[config.mk]
export PLATFORM = asap7
export DESIGN_NAME = ds3502_wr_sched
export DESIGN_NICKNAME = d
export VERILOG_FILES = /design/src/rtl/ds3502_wr_sched.sv
export SDC_FILE = /design/constraint.sdc
export NUM_CORES = 1
export LEC_CHECK = 0
export BUFFER_PORTS_ARGS = -buffer_cell BUFx3_ASAP7_75t_R
export CAP_MARGIN = 20
export CORE_ASPECT_RATIO = 1.5
export CORE_MARGIN = 2
export CORE_UTILIZATION = 58
export CORNER = WC
export CTS_CLUSTER_DIAMETER = 20
export CTS_CLUSTER_SIZE = 12
export DETAILED_ROUTE_END_ITERATION = 10
export GPL_TIMING_DRIVEN = 0
export PLACE_DENSITY = 0.92
export RECOVER_POWER = 50
export SKIP_LAST_GASP = 1
export SLEW_MARGIN = 10
export SYNTH_ARGS = -nofsm -noshare
export SYNTH_HDL_FRONTEND = slang
export SYNTH_SLANG_ARGS = --single-unit
[constraint.sdc]
# times in ps, capacitances in fF
create_clock -name clk -period 780 [get_ports clk]
set_input_delay 117 -clock clk [delete_from_list [all_inputs] [get_ports clk]]
set_output_delay 117 -clock clk [all_outputs]
set_load 5 [all_outputs]
[src/rtl/ds3502_wr_sched.sv]
// ds3502_wr_sched: round-robin scheduler sharing one ds3502 I2C write engine between N_REQ
// requesters. A granted request's register address and value are latched and held on
// eng_addr/eng_val. The block pulses eng_load, then follows eng_busy through the transfer and
// returns a one-cycle done (with err) to the requester it served. If busy never rises within
// START_CYC, or stays high past TIMEOUT_CYC, the engine is held in reset for RST_CYC cycles and
// the transaction is reported with err=1.
//
// Optional feature: define DS3502_INIT_EN to write (0x02, INIT_CR) and then (0x00, INIT_WR)
// after reset, before any request is accepted. No done pulse is issued for these writes.
//
// Ports:
//   clk, rst            clock; synchronous active-low reset
//   req                 level request per requester, held until its done pulse
//   req_addr, req_val   8-bit address/value per requester, slice [8i+7:8i]
//   done, err           one-cycle per-requester completion; err is valid only with done
//   eng_load            one-cycle load pulse to the engine
//   eng_addr, eng_val   register address/value to the engine, held through the transfer
//   eng_busy            engine busy
//   eng_rst_n           engine reset (active-low), low during reset and recovery
//   init_done           high once the block accepts requests
module ds3502_wr_sched #(
  parameter int unsigned N_REQ       = 4,
  parameter int unsigned TIMEOUT_CYC = 200000,
  parameter int unsigned START_CYC   = 4,
  parameter int unsigned RST_CYC     = 16,
  parameter logic [7:0]  INIT_CR     = 8'h80,
  parameter logic [7:0]  INIT_WR     = 8'h40
) (
  input  logic               clk,
  input  logic               rst,
  input  logic [N_REQ-1:0]   req,
  input  logic [8*N_REQ-1:0] req_addr,
  input  logic [8*N_REQ-1:0] req_val,
  output logic [N_REQ-1:0]   done,
  output logic               err,
  output logic               eng_load,
  output logic [7:0]         eng_addr,
  output logic [7:0]         eng_val,
  input  logic               eng_busy,
  output logic               eng_rst_n,
  output logic               init_done
);

  localparam int unsigned GW = $clog2(N_REQ);

  localparam logic [2:0] IDLE      = 3'd0;
  localparam logic [2:0] LOAD      = 3'd1;
  localparam logic [2:0] WAIT_BUSY = 3'd2;
  localparam logic [2:0] WAIT_DONE = 3'd3;
  localparam logic [2:0] RECOVER   = 3'd4;
  localparam logic [2:0] REPORT    = 3'd5;
`ifdef DS3502_INIT_EN
  localparam logic [2:0] INIT0     = 3'd6;
  localparam logic [2:0] INIT1     = 3'd7;
  localparam logic [2:0] RST_STATE = INIT0;
`else
  localparam logic [2:0] RST_STATE = IDLE;
`endif

  logic [2:0]    state_q, state_d;
  logic [19:0]   cnt_q, cnt_d;
  logic [GW-1:0] grant_q, grant_d;
  logic [GW-1:0] ptr_q, ptr_d;
  logic          err_q, err_d;
  logic [7:0]    addr_q, addr_d;
  logic [7:0]    val_q, val_d;
  logic          rst_n_q;
  logic          init_done_q, init_done_d;
  logic          in_init;

`ifdef DS3502_INIT_EN
  logic init_ph_q, init_ph_d;   // current transaction is an init write
  logic init_sel_q, init_sel_d; // 0: control register write, 1: wiper write
  assign in_init = init_ph_q;
`else
  logic unused_init;
  assign unused_init = ^{INIT_CR, INIT_WR};
  assign in_init     = 1'b0;
`endif

  // Round-robin pick: lowest requesting index at or above ptr_q, wrapping.
  logic          found;
  logic [GW-1:0] pick;
  int unsigned   idx;
  always_comb begin
    found = 1'b0;
    pick  = '0;
    idx   = 0;
    for (int unsigned i = 0; i < N_REQ; i++) begin
      idx = int'(ptr_q) + i;
      if (idx >= N_REQ) idx = idx - N_REQ;
      if (!found && req[idx]) begin
        found = 1'b1;
        pick  = GW'(idx);
      end
    end
  end

  always_comb begin
    state_d     = state_q;
    cnt_d       = (cnt_q != '1) ? cnt_q + 20'd1 : cnt_q;
    grant_d     = grant_q;
    ptr_d       = ptr_q;
    err_d       = err_q;
    addr_d      = addr_q;
    val_d       = val_q;
`ifdef DS3502_INIT_EN
    init_done_d = init_done_q;
    init_ph_d   = init_ph_q;
    init_sel_d  = init_sel_q;
`else
    init_done_d = 1'b1;
`endif
    case (state_q)
      IDLE: begin
        if (found) begin
          grant_d = pick;
          addr_d  = req_addr[8*int'(pick) +: 8];
          val_d   = req_val[8*int'(pick) +: 8];
          state_d = LOAD;
        end
      end
      LOAD: begin
        state_d = WAIT_BUSY;
        cnt_d   = '0;
      end
      WAIT_BUSY: begin
        if (eng_busy) begin
          state_d = WAIT_DONE;
          cnt_d   = '0;
        end else if (cnt_q >= 20'(START_CYC)) begin
          state_d = RECOVER;
          cnt_d   = '0;
        end
      end
      WAIT_DONE: begin
        if (!eng_busy) begin
          state_d = REPORT;
          err_d   = 1'b0;
        end else if (cnt_q >= 20'(TIMEOUT_CYC)) begin
          state_d = RECOVER;
          cnt_d   = '0;
        end
      end
      RECOVER: begin
        // Entered with cnt_q=0, so the engine sees exactly RST_CYC low cycles.
        if (cnt_q >= 20'(RST_CYC - 1)) begin
          state_d = REPORT;
          err_d   = 1'b1;
        end
      end
      REPORT: begin
`ifdef DS3502_INIT_EN
        if (init_ph_q) begin
          init_ph_d = 1'b0;
          if (!init_sel_q) begin
            state_d = INIT1;
          end else begin
            state_d     = IDLE;
            init_done_d = 1'b1;
          end
        end else begin
          ptr_d   = (grant_q == GW'(N_REQ - 1)) ? '0 : grant_q + 1'b1;
          state_d = IDLE;
        end
`else
        ptr_d   = (grant_q == GW'(N_REQ - 1)) ? '0 : grant_q + 1'b1;
        state_d = IDLE;
`endif
      end
`ifdef DS3502_INIT_EN
      INIT0: begin
        addr_d     = 8'h02;
        val_d      = INIT_CR;
        init_ph_d  = 1'b1;
        init_sel_d = 1'b0;
        state_d    = LOAD;
      end
      INIT1: begin
        addr_d     = 8'h00;
        val_d      = INIT_WR;
        init_ph_d  = 1'b1;
        init_sel_d = 1'b1;
        state_d    = LOAD;
      end
`endif
      default: state_d = IDLE;
    endcase
  end

  always_ff @(posedge clk) begin
    if (!rst) begin
      state_q     <= RST_STATE;
      cnt_q       <= '0;
      grant_q     <= '0;
      ptr_q       <= '0;
      err_q       <= 1'b0;
      addr_q      <= '0;
      val_q       <= '0;
      rst_n_q     <= 1'b0;
      init_done_q <= 1'b0;
`ifdef DS3502_INIT_EN
      init_ph_q   <= 1'b0;
      init_sel_q  <= 1'b0;
`endif
    end else begin
      state_q     <= state_d;
      cnt_q       <= cnt_d;
      grant_q     <= grant_d;
      ptr_q       <= ptr_d;
      err_q       <= err_d;
      addr_q      <= addr_d;
      val_q       <= val_d;
      rst_n_q     <= (state_d != RECOVER);
      init_done_q <= init_done_d;
`ifdef DS3502_INIT_EN
      init_ph_q   <= init_ph_d;
      init_sel_q  <= init_sel_d;
`endif
    end
  end

  always_comb begin
    done = '0;
    if (state_q == REPORT && !in_init) done[grant_q] = 1'b1;
  end

  assign err       = (state_q == REPORT) && !in_init && err_q;
  assign eng_load  = (state_q == LOAD);
  assign eng_addr  = addr_q;
  assign eng_val   = val_q;
  assign eng_rst_n = rst_n_q;
  assign init_done = init_done_q;

endmodule

### After elaboration in Yosys (flattened, before gate mapping)

Cells that the tools add are included.

* memories: 0
* output and inout bits: 24
* latch bits: 0
* input bits: 71
* flip-flop bits (word level): 46
* logic and storage cells: 96
* bits in read-only memories: 0
* memory bits (writable): 0

* muxes and demuxes: 41
* eq/ne operators: 10
* reductions and logical operators: 12
* $add $sub $neg: 9
* $mul: 0
* bitwise logic cells: 0
* order comparisons: 13
* divide/modulo/power cells: 0
* shifts and indexed selects: 2

Operators by type and width (count)
* $lt A32 B3 Y1 const B: 4
* $mux W32: 4
* $mux W20: 5
* $shiftx A32 B6 Y8: 2
* $pmux W20 S3: 1
* $add A20 B1 Y20 const B: 1
* $ge A20 B18 Y1 const B: 1
* $ge A20 B3 Y1 const B: 1
* $ge A20 B4 Y1 const B: 1
* $ne A20 B20 Y1 const B: 1
* $mux W3: 6
* $pmux W3 S5: 1
* $mux W1: 12
* $sub A3 B3 Y4 const B: 3
* $mux W2: 5
* $ge A3 B3 Y1 const B: 3
* $bmux W1 S2: 4
* $add A2 B2 Y3 const B: 2
* $eq A3 B2 Y1 const B: 2
* $eq A3 B3 Y1 const B: 2
* $logic_and A1 B1 Y1: 5
* $mux W4: 1
* $ne A2 B2 Y1 const B: 2
* $sub A2 B3 Y4 const B: 1
* other kinds (15): 17

### Longest topological paths before layout

Gate-level depths: netlist of the first run.

* depth in word-level cells: 17
* mapped depth: 7

### Worst setup path after synthesis of the first run

OpenSTA, ideal clock, no wires.

* path type: register -> register
* start point: reg cnt_q[9]
* end point: reg cnt_q[1]
* cell stages (with the launch flop): 7
* path slack: 333.6 ps
* data arrival time: 417.3 ps
* clock period less this slack: 446.4 ps
* buffers on the path: 1
* data required time: 750.9 ps
* cells stage by stage: DFFHQNx1 -> AND3x1 -> AND5x1 -> AND5x1 -> OA31x2 -> BUFx4f -> AND3x2

* cells in the longest elaborated chain, start to end: 5
* elaborated cells between the ends (all ways): 9
* those cells by class: order compare (2); eq/ne (1); mux (6)

RTL lines
* from (decl): line 61 `logic [19:0] cnt_q, cnt_d;`
* from (signal assigned): line 208 `cnt_q <= cnt_d;`
* branches (longest 4 deep; another with $ge A20 B18 Y1)
* $pmux W20 S3 *: line 114 `case (state_q)`

Every way passes the cells marked *.
A chain may end at the register's enable or synchronous reset.

### Final worst setup path of the first run

* start point: reg state_q[0]
* end point: out done[3]

* cells in the longest elaborated chain, start to end: 2

RTL lines
* from (decl): line 60 `logic [2:0] state_q, state_d;`
* from (signal assigned): line 207 `state_q <= state_d;`
* $eq A3 B3 Y1: line 225 `if (state_q == REPORT && !in_init) done[grant_q] = 1'b1;`
* $mux W4: line 225
* to (decl): line 34 `output logic [N_REQ-1:0] done,`

Every way passes these cells.

==> results of run 1 <==
==> through the flow <==
stage | hold slack (ps) | util (%) | power, W | cells
after global placement | 100 | 75.4 | 0.000133 | 518
after CTS | 21.3 | 76.4 | 0.000161 | 526
after detailed placement | 100 | 75.4 | 0.000133 | 518
after global routing | 18.7 | 76.0 | 0.000164 | 526
after floorplan | 97.4 | - | 0.000114 | 348
final | 26.0 | 76.0 | 0.000159 | 526
==> worst max-delay path, cell delays in order, from the launching register on <==
cell and delay [ps]:
DFFHQNx1 125, INVx1 41, AND3x1 42, BUFx2 46
AND3x1 43, BUFx3 37
==> synthesized netlist by cell type, types with 7 or more instances <==
cell	count	area [um^2]
NAND2x1	11	0.962
INVx1	32	1.40
AOI221x1	10	2.04
AOI21x1	20	2.33
OA211x2	45	5.25
AO21x1	29	2.54
AO221x1	7	1.02
OR3x1	15	1.31
AND3x1	24	2.10
DFFHQNx1	46	13.4
BUFx2	28	2.04
OAI21x1	13	1.52
OA21x2	13	1.33
AND2x2	8	0.700
==> area by class of cell <==
cell class / instances / area (um^2) / area share [%]
timing repair buffer: 94 / 7.95 / 14.5
clock buffer: 7 / 0.642 / 1.17
tap: 76 / 2.22 / 4.05
sequential: 46 / 13.4 / 24.5
inverter: 32 / 1.40 / 2.56
clock inverter: 1 / 0.102 / 0.186
buffer: 33 / 2.65 / 4.85
multi-input combinational: 237 / 26.4 / 48.2
==> worst paths after layout <==
| kind | end | cells past startpoint |
|---|---|---|
| setup / recovery | done[3] | 5 |
| hold / removal | init_done | 1 |
| setup reg to reg | cnt_q[1] | 6 |
| hold reg to reg | eng_addr[7] | 2 |
==> state kept, by name, summed over array words and instances (netlist names) <==
| signal | cells |
|---|---|
| eng_addr | 8 |
| eng_val | 8 |
| cnt_q | 20 |
| state_q | 3 |
| err_q | 1 |
| eng_rst_n | 1 |
| ptr_q | 2 |
| init_done | 1 |
| grant_q | 2 |
==> cells by family (layout without fill, tap and decap cells) <==
| logic type | count (synthesis) | count (layout) | synth area share [%] |
|---|---|---|---|
| AO/OA/AOI/OAI | 142 | 142 | 38.9 |
| AND/OR/NAND/NOR | 90 | 90 | 19.4 |
| buffers and inverters | 65 | 167 | 9.24 |
| flip-flops | 46 | 46 | 30.6 |
| XOR/XNOR | 5 | 5 | 1.83 |
==> layer usage <==
metal | GRT usage (%) | vias up | routed length, um
M2 | 15.3 | 1973 | 363
M1 | - | 1483 | -
M4 | 1.70 | 70 | 93
M6 | 0 | 0 | 0
M3 | 18.5 | 250 | 576
M7 | 0 | - | 0
M5 | 4.19 | 0 | 96
==> power by group through the flow <==
stage	registers (W)	logic, W	clock network, W
2_1_floorplan	0.0000709	0.0000431	0
3_3_place_gp	0.0000713	0.0000612	0
3_5_place_dp	0.0000714	0.0000619	0
4_1_cts	0.0000691	0.0000621	0.0000295
5_1_grt	0.0000696	0.0000628	0.0000313
6_report	0.0000691	0.0000601	0.0000298
==> results.toml, run 1 <==
[sta]
totalNegativeSetupSlack_ps = 0
timing.fmax_mhz = 1840
setup_viol = 0
rsz0062_at_grt = "no"
worstMarginPinSlew_ps = 114
finalCriticalPeriod_ps = 544
hold_viol = 0
finalMaxSlewViolations = 0
worst_slack_ps = 236
fin_crit_sh_pct = 69.7
clock_skew_ps = 10.6
relSlewSlack_pct = 64.4

[logic_synthesis]
synth_area_um2 = 43.9
avgSynthCellArea_um2 = 0.126
dominantRegCellSynth = "DFFHQNx1"
synth.distinct_cells = 32
ys_ff_latch = 46
synthArstFlopShare_pct = 0
ys_warn_count = 1
yosysSeqAreaShare_pct = 30.6
synthesis.nets = 419
syn_inst = 348

[place]
post_dp_cell_area_um2 = 54.3
port_buffers = 94
dp_hpwl_um = 944
pre_cts_ws_ps = 288
place_congestion = 0.616

[pwr]
internal_power_w = 0.000102
p_switching_w = 0.0000558
p_seq_share_pct = 43.5
p_leak_nw = 722
p_clk_share_pct = 18.7
combPwrFrac_pct = 37.8
ir_worst_vdd_uv = 1020
netSwitchingFraction_pct = 35.1
p_per_area_nw_per_um2 = 2900

[routing]
routedWlPerCell_um = 2.15
via_per_inst = 7.18
firstDrtPassIters = 4
drc = 0
vias = 3776
finalWirelength_um = 1130
ant_nets = 0
drtIter0Drc = 117

[outcome]
status = "finished clean"

[floorplanning]
die_w_um = 11.1
placementRows = 38
initial_core_util_pct = 60.9
core_area_um2 = 72.0
ios = 95
die_y_um = 14.6
die_area_um2 = 163

[worst_hold_path]
hp-class = "in2reg"
hp-start = "rst"

[cts]
cts_tree = "built"
cts_resized = 0
clock_path_buffers = 2
clock-root-buffer = "BUFx2"
post-cts-setup-buffer-count = 0
clk_pin_slew_ps = 71
cts.sinks = 46
cts-hold-fix-buffers = 0
cts_made_buffers = 5
htree_levels = 2
clock_latency_ps = 89

[grt]
grt_overflow = 0
track_usage_pct = 8.23
grt_pass1_vias = 3610
grt_pass1_wl_um = 1730
grt_max_degree = 15

[setup_path]
worstPathMaxFanout = 9
reg2reg_from = "cnt_q[9]"
startpoint_type = "register"
required_ps = 663
worst-setup-path-type = "reg2out"
r2r_setup_slack_ps = 281
end_kind = "output port"
critPathLaunch = "state_q[0]"
cp.arrival_ps = 427

[final_layout]
syn2layout_area_growth_pct = 24.9
fillers = 390
nNetsFinal = 520
stdcell_area_um2 = 54.8
mostFrequentLayoutCells = "BUFx3, BUFx2, DFFHQNx1, OA211x2, INVx1"
final_common_cell = "BUFx3"
drive_gt1_share_pct = 50.0
antenna_cells = 0

[flow_run]
drv_cap = 0
Note: power is estimated with default switching activity, not from simulation.
==> run 2: changes to the inputs <==
- CORE_UTILIZATION: 58 -> 54
- PLACE_DENSITY: 0.92 -> 0.87
- clock period: 780 -> 550 ps (I/O delays scaled with it)
==> results.toml, run 2 (synthesized netlist as in run 1, its figures left out) <==
[floorplanning]
initial_core_util_pct = 55.7
placementRows = 40
ios = 95
die_area_um2 = 171
core_area_um2 = 78.7
die_y_um = 15.0
die_w_um = 11.4

[final_layout]
final_common_cell = "BUFx3"
fin_util_pct = 70.4
nNetsFinal = 521
largest_register_ffs = 20
antenna_cells = 0
drive_gt1_share_pct = 50.1
regMostFlops = "cnt_q"
syn2layout_area_growth_pct = 26.5
mostFrequentLayoutCells = "BUFx3, BUFx2, DFFHQNx1, OA211x2, INVx1"

[setup_path]
cpMostUsedCell = "AND3x1"
cp.arrival_ps = 410
required_ps = 468
end_kind = "output port"
reg2reg_from = "cnt_q[9]"
rr_endpoint = "cnt_q[4]"
crit_path_top_delay_cell = "DFFHQNx1"
crit_path_cell_trace = "INVx1 > AND3x1 > BUFx2 > AND3x1 > BUFx3"
startpoint_type = "register"
slowest_delay_ps = 116
r2r_setup_slack_ps = 65
worst-setup-path-type = "reg2out"
worstPathMaxFanout = 9
r2r_cells = 6

[sta]
rsz0062_at_grt = "no"
finalCriticalPeriod_ps = 493
totalNegativeSetupSlack_ps = 0
hold_viol = 0
finalMaxSlewViolations = 0
worstMarginPinSlew_ps = 115
relSlewSlack_pct = 64.1
timing.fmax_mhz = 2030
setup_viol = 0
fin_crit_sh_pct = 89.6
clock_skew_ps = 6.87

[grt]
gr-usage-m2_pct = 14.5
grt.m3_usage_pct = 16.9
grt_util_m4_pct = 1.97
busiest_layer = "M3"
grt_pass1_vias = 3501
grt_max_degree = 16
track_usage_pct = 7.70
grt_overflow = 0
grt_pass1_wl_um = 1710

[cts]
post-cts-setup-buffer-count = 0
cts-hold-fix-buffers = 1
clock_latency_ps = 86
htree_levels = 2
clk_pin_slew_ps = 41
cts_resized = 0
cts_tree = "built"
cts.sinks = 46
clock_path_buffers = 2
cts_made_buffers = 5
clock-root-buffer = "BUFx4"

[place]
port_buffers = 94
dp_hpwl_um = 915
place_congestion = 0.567

[pwr]
p_leak_nw = 735
p_per_area_nw_per_um2 = 4400
ir_worst_vdd_uv = 1590

[flow_run]
drv_cap = 0

[outcome]
status = "finished clean"

[routing]
drc = 0
drtIter0Drc = 93
vias = 3697
via_per_inst = 6.96
ant_nets = 0
finalWirelength_um = 1120
routedWlPerCell_um = 2.10
firstDrtPassIters = 4

[worst_hold_path]
hold_path_end = "init_done"
hp-start = "rst"
hp-class = "in2reg"
hold_path_depth = 2
run 2: worst max-delay path, delay by kind of cell (launching register included):
kind,cells,cell delay (ps)
and+or+nand+nor,2,86
DFF,1,116
buffers and inverters,3,121
run 2: worst max path at each step:
stage	startpoint	to	slack, ps	cells past startpoint
after floorplan	cnt_q[9]	cnt_q[1]	104	6
after global routing	state_q[0]	done[3]	40	5
after detailed placement	cnt_q[7]	cnt_q[1]	69	6
after global placement	cnt_q[7]	cnt_q[1]	72	6
after CTS	state_q[0]	done[3]	56	5
final	state_q[0]	done[3]	57	5
run 2: final cells by class:
class | count | area (um^2)
multi-input combinational | 237 | 26.4
sequential | 46 | 13.4
inverter | 32 | 1.40
clock buffer | 7 | 1.15
tap | 80 | 2.33
timing repair buffer | 95 | 8.02
fill | 448 | 23.3
clock inverter | 1 | 0.102
buffer | 33 | 2.65
run 2: metal layers:
layer,vias to the layer above,share of wire (%),routed length [um]
M2,1923,32,357
M1,1485,-,-
M7,-,0,0
M4,62,9.0,101
M3,227,51,573
M5,0,7.6,85
M6,0,0,0
run 2: power breakdown:
group | switching [W] | internal [W] | total (W)
combinational | 0.0000463 | 0.0000379 | 0.0000848
clock | 0.0000275 | 0.0000341 | 0.0000615
sequential | 0.00000604 | 0.0000916 | 0.0000978
total | 0.0000798 | 0.000164 | 0.000244
run 2: through the flow:
step | total power [W] | setup WS [ps] | cells | hold slack [ps] | cell area (um^2)
after floorplan | 0.000161 | 104 | 348 | 66.5 | 43.9
after global placement | 0.000188 | 71.9 | 522 | 94.4 | 54.4
after detailed placement | 0.000189 | 69.0 | 522 | 95.3 | 54.4
after CTS | 0.000248 | 55.7 | 531 | 24.4 | 55.7
after global routing | 0.000251 | 40.3 | 531 | 28.1 | 55.5
final | 0.000244 | 57.1 | 531 | 30.6 | 55.5
==> run 3: changes to the inputs <==
--- a/constraint.sdc
+++ b/constraint.sdc
@@ -4,2 +4,2 @@
 set_output_delay 82.5 -clock clk [all_outputs]
-set_load 5 [all_outputs]
+set_load 1 [all_outputs]
==> results.toml, run 3 (synthesized netlist as in run 1, its figures left out) <==
[cts]
cts-hold-fix-buffers = 1
cts_made_buffers = 5
cts_resized = 0
clock_path_buffers = 2
post-cts-setup-buffer-count = 0
htree_levels = 2
cts_tree = "built"
cts.sinks = 46
clk_pin_slew_ps = 41
clock_latency_ps = 86
clock-root-buffer = "BUFx4"

[pwr]
p_total_w = 0.000233
ir_worst_vdd_uv = 1550
p_leak_nw = 734
p_per_area_nw_per_um2 = 4210

[floorplanning]
die_area_um2 = 171
ios = 95
placementRows = 40
core_area_um2 = 78.7
die_w_um = 11.4
die_y_um = 15.0
initial_core_util_pct = 55.7

[routing]
via_per_inst = 6.96
routedWlPerCell_um = 2.10
vias = 3697
firstDrtPassIters = 4
drtIter0Drc = 93
ant_nets = 0
drc = 0
finalWirelength_um = 1120

[sta]
totalNegativeSetupSlack_ps = 0
whs_ps = 30.6
hold_viol = 0
rsz0062_at_grt = "no"
clock_skew_ps = 6.87
fin_crit_sh_pct = 88.1
setup_viol = 0
finalMaxSlewViolations = 0
finalCriticalPeriod_ps = 485
timing.fmax_mhz = 2060
worstMarginPinSlew_ps = 115
relSlewSlack_pct = 64.1

[setup_path]
crit_path_top_delay_cell = "DFFHQNx1"
critical_path.top_delay_family = "simple AND/OR/NAND/NOR gates"
cpMostUsedCell = "AND5x1"
path_buf_inv = 1
worst-setup-path-type = "reg2reg"
required_ps = 617
startpoint_type = "register"
cp.arrival_ps = 552
r2r_cells = 6
r2r_setup_slack_ps = 65
path_depth = 6
slowest_delay_ps = 118
worstPathMaxFanout = 10
critPathLaunch = "cnt_q[9]"
end_kind = "register"
reg2reg_from = "cnt_q[9]"
rr_endpoint = "cnt_q[4]"
crit_path_cell_trace = "AND3x1 > AND5x1 > AND5x1 > OA31x2 > BUFx4f > AND3x2"

[grt]
grt_pass1_vias = 3501
track_usage_pct = 7.70
grt_max_degree = 16
grt_overflow = 0
grt_pass1_wl_um = 1710

[place]
port_buffers = 94
place_congestion = 0.567
post_dp_cell_area_um2 = 54.4
dp_hpwl_um = 915
dp.cells = 522

[worst_hold_path]
hp-class = "in2reg"
hold_path_depth = 2
hp-start = "rst"
hold_path_end = "init_done"

[final_layout]
stdcell_area_um2 = 55.4
final_common_cell = "BUFx3"
antenna_cells = 0
drive_gt1_share_pct = 50.1
largest_register_ffs = 20
syn2layout_area_growth_pct = 26.4
regMostFlops = "cnt_q"
final_cells = 531
mostFrequentLayoutCells = "BUFx3, BUFx2, DFFHQNx1, OA211x2, INVx1"
nNetsFinal = 521

[outcome]
status = "finished clean"

[flow_run]
drv_cap = 0
[run 3: changes by cell type in the layout (fill, tap and decap cells not counted)]
cell,change
BUFx2,+1
BUFx3,-1
[run 3: metal layers]
layer  wire, um  vias to the layer above  track usage (%)  share of wire (%)
M1            -                     1485                -                  -
M2          357                     1923             14.5                 32
M3          573                      227             16.9                 51
M4          101                       62             1.97                9.0
M5           85                        0             3.77                7.6
M6            0                        0                0                  0
M7            0                        -                0                  0
[run 3: power by group]
part            total, W  internal [W]  switching, W  leakage [nW]
Clock          0.0000615     0.0000341     0.0000275          24.2
Combinational  0.0000739     0.0000375     0.0000359           587
Sequential     0.0000978     0.0000916    0.00000604           123
Total           0.000233      0.000163     0.0000694           734
[run 3: final cells by class]
class                           count  area, um^2
Multi-Input combinational cell    237        26.4
Fill cell                         449        23.3
Sequential cell                    46        13.4
Timing Repair Buffer               95        8.00
Buffer                             33        2.65
Tap cell                           80        2.33
Inverter                           32        1.40
Clock buffer                        7        1.15
Clock inverter                      1       0.102
[run 3: how the worst max path moves through the flow]
stage / to
2_1_floorplan: cnt_q[1]
3_3_place_gp: cnt_q[1]
6_report: cnt_q[4]
3_5_place_dp: cnt_q[1]
5_1_grt: cnt_q[1]
4_1_cts: done[3]
[run 3: through the flow]
stage	util (%)	setup WS (ps)
floorplan	-	104
detailed placement	69.1	69.0
finish	70.4	65.2
global route	70.4	48.5
global placement	69.1	71.9
CTS	70.8	65.6
